$ cat src/rtl/traffic_light_pkg.sv
// Shared encodings for the traffic light controller and its monitor:
// lamp patterns, tracked-phase codes, fault causes and FSM states.
package traffic_light_pkg;

  // Lamp patterns as driven by the controller
  localparam logic [3:0] LAMP_P0     = 4'b1000;
  localparam logic [3:0] LAMP_P1     = 4'b0100;
  localparam logic [3:0] LAMP_P2     = 4'b0010;
  localparam logic [3:0] LAMP_ALL_ON = 4'b1111;

  // Tracked phase as reported on the phase output
  localparam logic [1:0] PH_P0   = 2'd0;
  localparam logic [1:0] PH_P1   = 2'd1;
  localparam logic [1:0] PH_P2   = 2'd2;
  localparam logic [1:0] PH_IDLE = 2'd3;

  // Fault causes; only the first one after a clear is kept
  localparam logic [2:0] FC_NONE      = 3'd0;
  localparam logic [2:0] FC_ILLEGAL   = 3'd1;
  localparam logic [2:0] FC_BAD_TRANS = 3'd2;
  localparam logic [2:0] FC_TOO_SHORT = 3'd3;
  localparam logic [2:0] FC_TOO_LONG  = 3'd4;

  // Monitor FSM states
  typedef logic [2:0] state_t;
  localparam state_t ST_IDLE  = 3'd0;
  localparam state_t ST_P0    = 3'd1;
  localparam state_t ST_P1    = 3'd2;
  localparam state_t ST_P2    = 3'd3;
  localparam state_t ST_FAULT = 3'd4;

  // Decoded lamp class; the three phase classes share values with PH_*
  typedef enum logic [2:0] {
    LC_P0      = 3'd0,
    LC_P1      = 3'd1,
    LC_P2      = 3'd2,
    LC_ALL_ON  = 3'd3,
    LC_ILLEGAL = 3'd4
  } lamp_cls_t;

  function automatic lamp_cls_t decode_lamp(input logic [3:0] l);
    case (l)
      LAMP_P0:     return LC_P0;
      LAMP_P1:     return LC_P1;
      LAMP_P2:     return LC_P2;
      LAMP_ALL_ON: return LC_ALL_ON;
      default:     return LC_ILLEGAL;
    endcase
  endfunction

  // Legal successor of a running phase (P0->P1->P2->P0)
  function automatic logic [1:0] succ_phase(input logic [1:0] p);
    case (p)
      PH_P0:   return PH_P1;
      PH_P1:   return PH_P2;
      PH_P2:   return PH_P0;
      default: return PH_IDLE;
    endcase
  endfunction

endpackage

$ cat src/rtl/traffic_dwell_counter.sv
// Saturating dwell counter: clear has priority, then load-to-1,
// then increment; otherwise the count holds.
module traffic_dwell_counter #(
  parameter int CNT_W = 8
) (
  input  logic             clk,
  input  logic             i_clr,
  input  logic             i_load1,
  input  logic             i_inc,
  output logic [CNT_W-1:0] o_cnt
);

  logic [CNT_W-1:0] r_cnt;

  // Count update; saturates at all-ones so it can never wrap
  always_ff @(posedge clk) begin
    if (i_clr)
      r_cnt <= '0;
    else if (i_load1)
      r_cnt <= CNT_W'(1);
    else if (i_inc && (r_cnt != '1))
      r_cnt <= r_cnt + 1'b1;
  end

  assign o_cnt = r_cnt;

endmodule

$ cat src/rtl/traffic_light_monitor.sv
// Watches the lamp pattern from the traffic controller, tracks the
// P0->P1->P2 rotation, checks per-phase dwell limits, counts completed
// rounds and latches the first fault until cleared.
module traffic_light_monitor
  import traffic_light_pkg::*;
#(
  parameter int MIN_DWELL = 3,
  parameter int MAX_DWELL = 16,
  parameter int CNT_W     = 8
) (
  input  logic             clk,
  input  logic             res,
  input  logic [3:0]       light,
  input  logic             clr,
  output logic [1:0]       phase,
  output logic [CNT_W-1:0] dwell,
  output logic [CNT_W-1:0] cycle_count,
  output logic             cycle_done,
  output logic             fault,
  output logic [2:0]       fault_code
);

  state_t           r_state;
  logic [1:0]       r_phase;
  logic [2:0]       r_code;
  logic             r_fault;
  logic             r_done;
  logic [CNT_W-1:0] r_cycles;
  logic [CNT_W-1:0] w_dwell;

  lamp_cls_t        w_cls;
  logic [1:0]       w_lph;
  state_t           w_nstate;
  logic [1:0]       w_nphase;
  logic [2:0]       w_ncode;
  logic             w_load1;
  logic             w_inc;
  logic             w_zero;
  logic             w_done;
  logic             w_cnt_clr;

  assign w_cls = decode_lamp(light);
  assign w_lph = w_cls[1:0];

  // Next-state decision for the sampled lamp pattern
  always_comb begin
    w_nstate = r_state;
    w_nphase = r_phase;
    w_ncode  = r_code;
    w_load1  = 1'b0;
    w_inc    = 1'b0;
    w_zero   = 1'b0;
    w_done   = 1'b0;
    case (r_state)
      ST_IDLE: begin
        if (w_cls == LC_P0) begin
          w_nstate = ST_P0;
          w_nphase = PH_P0;
          w_load1  = 1'b1;
        end else if (w_cls == LC_ILLEGAL) begin
          w_nstate = ST_FAULT;
          w_ncode  = FC_ILLEGAL;
        end else if (w_cls != LC_ALL_ON) begin
          // P1/P2 without a preceding P0
          w_nstate = ST_FAULT;
          w_ncode  = FC_BAD_TRANS;
        end
      end
      ST_P0, ST_P1, ST_P2: begin
        if (w_cls == LC_ILLEGAL) begin
          w_nstate = ST_FAULT;
          w_ncode  = FC_ILLEGAL;
        end else if (w_cls == LC_ALL_ON) begin
          w_nstate = ST_IDLE;
          w_nphase = PH_IDLE;
          w_zero   = 1'b1;
        end else if (w_lph == r_phase) begin
          if (w_dwell == CNT_W'(MAX_DWELL)) begin
            w_nstate = ST_FAULT;
            w_ncode  = FC_TOO_LONG;
          end else begin
            w_inc = 1'b1;
          end
        end else if (w_lph == succ_phase(r_phase)) begin
          if (w_dwell < CNT_W'(MIN_DWELL)) begin
            w_nstate = ST_FAULT;
            w_ncode  = FC_TOO_SHORT;
          end else begin
            w_nstate = state_t'({1'b0, w_lph} + 3'd1);
            w_nphase = w_lph;
            w_load1  = 1'b1;
            w_done   = (r_phase == PH_P2);
          end
        end else begin
          w_nstate = ST_FAULT;
          w_ncode  = FC_BAD_TRANS;
        end
      end
      default: ; // FAULT: everything frozen until clr
    endcase
  end

  // Reset and clear both wipe the dwell count; ALL_ON returns it to zero
  assign w_cnt_clr = res | clr | w_zero;

  traffic_dwell_counter #(.CNT_W(CNT_W)) u_dwell (
    .clk     (clk),
    .i_clr   (w_cnt_clr),
    .i_load1 (w_load1 & ~res & ~clr),
    .i_inc   (w_inc & ~res & ~clr),
    .o_cnt   (w_dwell)
  );

  // State, phase, fault and round bookkeeping; clr discards the sample
  always_ff @(posedge clk) begin
    if (res || clr) begin
      r_state  <= ST_IDLE;
      r_phase  <= PH_IDLE;
      r_code   <= FC_NONE;
      r_fault  <= 1'b0;
      r_done   <= 1'b0;
      r_cycles <= '0;
    end else begin
      r_state <= w_nstate;
      r_phase <= w_nphase;
      r_code  <= w_ncode;
      r_fault <= (w_nstate == ST_FAULT);
      r_done  <= w_done;
      if (w_done && (r_cycles != '1))
        r_cycles <= r_cycles + 1'b1;
    end
  end

  assign phase       = r_phase;
  assign dwell       = w_dwell;
  assign cycle_count = r_cycles;
  assign cycle_done  = r_done;
  assign fault       = r_fault;
  assign fault_code  = r_code;

endmodule

$ cat config.mk
export PLATFORM = asap7
export DESIGN_NAME = traffic_light_monitor
export DESIGN_NICKNAME = d
export VERILOG_FILES = /design/src/rtl/traffic_light_pkg.sv /design/src/rtl/traffic_dwell_counter.sv /design/src/rtl/traffic_light_monitor.sv
export SDC_FILE = /design/constraint.sdc
export NUM_CORES = 1
export LEC_CHECK = 0
export BUFFER_PORTS_ARGS = -buffer_cell BUFx2_ASAP7_75t_R
export CAP_MARGIN = 25
export CELL_PAD_IN_SITES_DETAIL_PLACEMENT = 1
export CELL_PAD_IN_SITES_GLOBAL_PLACEMENT = 2
export CORE_MARGIN = 1.5
export CORE_UTILIZATION = 36
export CORNER = TC
export DETAILED_ROUTE_END_ITERATION = 16
export PLACE_DENSITY = 0.78
export SYNTH_ARGS = -nofsm -noshare
export SYNTH_HDL_FRONTEND = slang
export SYNTH_HIERARCHICAL = 1
export SYNTH_MINIMUM_KEEP_SIZE = 0
export SYNTH_SLANG_ARGS = --single-unit
$ cat constraint.sdc
# times in ps, capacitances in fF
create_clock -name clk -period 419 [get_ports clk]
set_clock_uncertainty 20 [all_clocks]
set_input_delay 41.9 -clock clk [delete_from_list [all_inputs] [get_ports clk]]
set_output_delay 41.9 -clock clk [all_outputs]
set_load 10 [all_outputs]
==> flow_summary.toml, run 1 <==
[run_status]
status = "finished, final reports clean"

[synthesis]
synth_top_area_cell = "DFFHQNx1"
synth_common_cells = "INVx1 (35), DFFHQNx1 (26), NOR2x1 (18)"
netlist_instances = 215
yosysSeqAreaShare = 0.2985
async_flop_share = 0
synth_area_leaders = "DFFHQNx1 (30%), NOR2x1 (6.2%), INVx1 (6.0%)"
avgSynthCellArea_sq_um = 0.1181
syn_area_sq_um = 25.40
synth_ff_type = "DFFHQNx1"
yosysWarnings = 33
synth_top_area_frac = 0.2985
synth_most_common_cell = "INVx1"
synth_nets = 222
ys_ff_latch = 26
synth_cell_types = 36

[final_layout]
area_growth_pct = 16.02
fillers = 493
multiInputGateArea_sq_um = 15.35
drive_gt1_frac = 0.3840
num_antenna_cells = 0
finalNonFillerCells = 310
final_nets = 258
final_area_sq_um = 29.47
regArea_sq_um = 7.582

[worst_setup_path]
critPathMaxStageDelay_ps = 70
cp-end-kind = "register"
critPathArrivalTime_ps = 404
r2r_start = "phase[1]"
worst-path-buf-inv = 2
cp-start-kind = "register"
crit_path_cell_trace = "INVx2 -> AND3x1 -> AO21x1 -> AO32x1 -> OA21x2 -> AND5x1 -> INVx1 -> OR4x1 -> NAND2x1 -> AND3x2"
worst-r2r-cell-count = 10
r2r-end = "u_dwell/o_cnt[6]"
required_ps = 445
critPathKind = "reg2reg"
cp_slowest_cell = "DFFHQNx1"
crit_family = "simple AND/OR/NAND/NOR gates"
r2r_slack_ps = 41
critPathMaxFanout = 5

[drt]
post_drt_wl_per_cell_microns = 1.661
drc = 0
route.vias.total = 1928
vias_per_cell = 6.219
ant_nets = 0
drt_pass1_iterations = 2
dr.first_iter.drc_count = 67
wirelength_microns = 515

[timing]
hold_violations = 0
rsz0062_at_grt = "no"
max_freq_mhz = 2646
slew_headroom = 0.8380
tightest_slew_ps = 51.85
period_share = 0.9018
worst_hold_slack_ps = 4.240
timing.final.max_slew_violations = 0
fin_setup_tns_ps = 0
period_needed_ps = 377.9
setup_viol = 0

[hold_path]
min_path_type = "in2reg"
min_path_cells = 3
hold_end = "cycle_count[7]"
hold_start = "clr"

[power]
finalPower_uw = 126.4
p_leak_nw = 28.07
powerDensity_nw_per_um2 = 4291
peakVddDrop_mv = 1.300

[global_route]
grt_pass1_vias = 1857
overflow = 0
grt_start_max_net_pins = 16
grt_pass1_wl_microns = 853
track_usage = 0.05023

[cts]
clk_latency_ps = 53
cts-root-buf = "BUFx2"
cts_num_sinks = 26
cts_setup_buffers = 0
postCtsResizedCells = 0
htreeDepth = 1
cts_hold_buf = 0
cts_buffers = 3
cts_tree = "built"
path_clk_slew_ps = 48
cts_buffer_depth = 2

[placed_design]
port_buffers = 29
hpwl_microns = 422.1
place_inst = 306
gp_congestion = 0.5394
postPlaceCellArea_sq_um = 29.17

[floorplanning]
initial_utilization = 0.3746
core_area_sq_um = 67.80
pin_count = 30
rows = 30
die_w_microns = 11.40
dieArea_sq_um = 129.9
die_h_microns = 11.40

[flow_run]
drv_cap = 0
stage by stage:
step | util | setup WS [ps]
after detailed placement | 0.4303 | 15.51
after CTS | 0.4346 | 41.27
after global placement | 0.4303 | 19.14
after floorplan | - | 9.826
final | 0.4346 | 41.13
after global routing | 0.4346 | 29.23
how the worst max path moves through the flow:
stage,from,end,slack (ps),cells after the start
floorplan,u_dwell/o_cnt[6],u_dwell/o_cnt[6],10,9
global placement,light[3],u_dwell/o_cnt[6],19,11
detailed placement,light[3],u_dwell/o_cnt[6],16,11
CTS,phase[1],u_dwell/o_cnt[6],41,10
global route,phase[1],u_dwell/o_cnt[6],29,10
finish,phase[1],u_dwell/o_cnt[6],41,10
cells in the final DEF (no fill, tap or decap), drive strengths merged, types with 2 or more instances in the layout:
cell	n
BUF	41
INV	37
DFFHQN	26
NOR2	18
AND2	17
AND3	16
AO21	14
NAND2	12
OA21	9
AND4	8
OR4	7
OR3	7
OA211	6
AO32	5
XNOR2	5
OR2	4
XOR2	2
AO221	2
OR5	2
OA22	2
AOI21	2
OAI21	2
AND5	2
where the power goes:
group	internal, mW	switching (mW)
Clock	0.00851	0.0232
Combinational	0.00842	0.0120
Sequential	0.0736	0.000705
per-layer routing:
| layer | vias to the layer above | global-route usage | wire length (microns) |
|---|---|---|---|
| M1 | 806 | - | - |
| M2 | 1033 | 0.1138 | 223 |
| M3 | 70 | 0.09884 | 243 |
| M4 | 19 | 0.01778 | 32 |
| M5 | 0 | 0.01247 | 15 |
| M6 | 0 | 0 | 0 |
| M7 | - | 0 | 0 |
state kept, by name (all words and copies together) (netlist names):
| name | flops |
|---|---|
| cycle_count | 8 |
| u_dwell/o_cnt | 8 |
| fault_code | 3 |
| r_state | 3 |
| phase | 2 |
| cycle_done | 1 |
| fault | 1 |
area by class of cell:
type / count / share of cell area
clock buffers: 3 / 0.007422
inverters: 36 / 0.05393
flip-flops and latches: 26 / 0.2573
clock inverters: 1 / 0.002474
multi-input cells: 146 / 0.5210
repair buffers: 38 / 0.09847
well taps: 60 / 0.05938
cell families after synthesis:
group / synth area share
DFF: 0.2985
xor gates and xnor gates: 0.04535
and+or+nand+nor: 0.3576
AOI/OAI and AO/OA: 0.2015
buffers and inverters: 0.09701
tightest hold or removal path, stage by stage:
cell    delay (ps)
BUFx2           14
OR2x2           26
NOR2x1          14
Power figures use the tool's default switching activity.
==> inputs of run 2 (changes only) <==
CELL_PAD_IN_SITES_DETAIL_PLACEMENT = unset   (was 1)
CELL_PAD_IN_SITES_GLOBAL_PLACEMENT = unset   (was 2)
CORE_UTILIZATION = 42   (was 36)
PLACE_DENSITY = 0.6   (was 0.78)
==> run 2 against run 1 <==
  * Final area shrank 1.9%
  * Global-route usage up 0.079 points
  * Wire length fell by 7.8%
  * Clock power barely moved
  * Maximum frequency decreased by 6.5%
  * Critical path depth unchanged
  * Largest cell class unchanged
  * Largest power group unchanged
==> flow_summary.toml, run 2 (synthesis gave the netlist of run 1 again) <==
[timing]
timing.final.max_slew_violations = 0
tightest_slew_ps = 59.37
slew_headroom = 0.8145
fin_ws_ps = 15.02
rsz0062_at_grt = "no"
max_freq_mhz = 2475
period_share = 0.9641
hold_violations = 0
period_needed_ps = 404.0
setup_viol = 0
fin_setup_tns_ps = 0

[global_route]
track_usage = 0.05102
grt_start_max_net_pins = 16
overflow = 0
grt_pass1_vias = 1741
grt_pass1_wl_microns = 767

[worst_setup_path]
critPathMaxStageDelay_ps = 81
crit_family = "simple AND/OR/NAND/NOR gates"
critPathArrivalTime_ps = 424
crit_path_cell_trace = "INVx2 -> AND3x1 -> AO21x1 -> AO32x1 -> OA21x2 -> AND5x1 -> INVx1 -> OR4x1 -> NAND2x1 -> AND3x2"
cp_slowest_cell = "DFFHQNx1"
cp-end-kind = "register"
cp-start-kind = "register"
r2r_slack_ps = 15
critPathKind = "reg2reg"
required_ps = 439
critPathMaxFanout = 6
worst-path-buf-inv = 2

[flow_run]
drv_cap = 0

[power]
p_sw_frac = 0.2851
peakVddDrop_mv = 1.394
p_int_uw = 90.14
powerDensity_nw_per_um2 = 4362
p_seq_frac = 0.589
p_leak_nw = 27.25
p_comb_frac = 0.158
switchingPower_uw = 35.96
clockPowerShare = 0.253
finalPower_uw = 126.1

[placed_design]
port_buffers = 29
dp_slack_ps = 18.31
gp_congestion = 0.5170
hpwl_microns = 381.3
place_inst = 297

[floorplanning]
core_area_sq_um = 58.38
rows = 28
die_w_microns = 10.78
initial_utilization = 0.4351
die_h_microns = 10.78
pin_count = 30
dieArea_sq_um = 116.1

[cts]
cts_num_sinks = 26
cts_hold_buf = 0
cts_tree = "built"
cts_buffer_depth = 2
cts_buffers = 3
postCtsResizedCells = 0
clk_latency_ps = 53
htreeDepth = 1
cts_setup_buffers = 0
cts-root-buf = "BUFx2"
path_clk_slew_ps = 49

[drt]
drc = 0
wirelength_microns = 475
post_drt_wl_per_cell_microns = 1.578
ant_nets = 0
dr.first_iter.drc_count = 35
route.vias.total = 1939
drt_pass1_iterations = 3
vias_per_cell = 6.442

[hold_path]
min_path_type = "in2reg"

[final_layout]
fillers = 346
layout_commonest_cell = "INVx1"
regArea_sq_um = 7.582
layout_common_cells = "INVx1 (35), BUFx2 (32), DFFHQNx1 (26), NOR2x1 (18), AND2x2 (15)"
final_nets = 253
drive_gt1_frac = 0.3714
multiInputGateArea_sq_um = 15.35
area_growth_pct = 13.84
finalNonFillerCells = 301
num_antenna_cells = 0

[run_status]
status = "finished, final reports clean"
run 2: changes by cell type in the layout (fill, tap and decap cells not counted), sizes merged:
cell	before	now
BUF	41	36
run 2: path summary, 6_finish.rpt:
kind,start,endpoint,cells after the start
min,clr,cycle_count[7],3
max reg2reg,phase[1],u_dwell/o_cnt[6],10
min reg2reg,cycle_count[7],cycle_count[7],2
max,phase[1],u_dwell/o_cnt[6],10
run 2: cell type report:
cell class | count | area share
multi-input combinational | 146 | 0.5310
inverter | 36 | 0.05497
clock inverter | 1 | 0.002521
tap | 56 | 0.05648
timing repair buffer | 33 | 0.08522
clock buffer | 3 | 0.007564
sequential | 26 | 0.2622
run 2: power by group through the flow:
stage	combinational, mW	sequential, mW	clock (mW)
floorplan	0.0173	0.0776	0
global placement	0.0200	0.0777	0
detailed placement	0.0199	0.0777	0
CTS	0.0200	0.0743	0.0331
global route	0.0208	0.0744	0.0344
finish	0.0199	0.0743	0.0319
run 2: per-stage QoR:
| stage | utilization | hold WS [ps] | area [sq um] |
|---|---|---|---|
| finish | 0.4953 | 1.857 | 28.91 |
| global route | 0.4953 | 2.987 | 28.91 |
| detailed placement | 0.4903 | 52.21 | 28.62 |
| floorplan | - | 37.89 | 25.40 |
| global placement | 0.4903 | 51.87 | 28.62 |
| CTS | 0.4953 | 1.143 | 28.91 |
run 2: per-layer routing:
layer  global-route usage  wire length, microns  vias up
M1                      -                     -      794
M2                 0.1107                   178     1025
M3                 0.1070                   248       98
M4                0.01028                    32       22
M5                0.01834                    15        0
M6                      0                     0        0
M7                      0                     0        -
run 2: worst reg2reg max path, stage delays in order (launching register included):
cell and delay (ps):
DFFHQNx1 81, INVx2 26, AND3x1 28, AO21x1 16, AO32x1 28, OA21x2 25
AND5x1 44, INVx1 22, OR4x1 54, NAND2x1 17, AND3x2 29
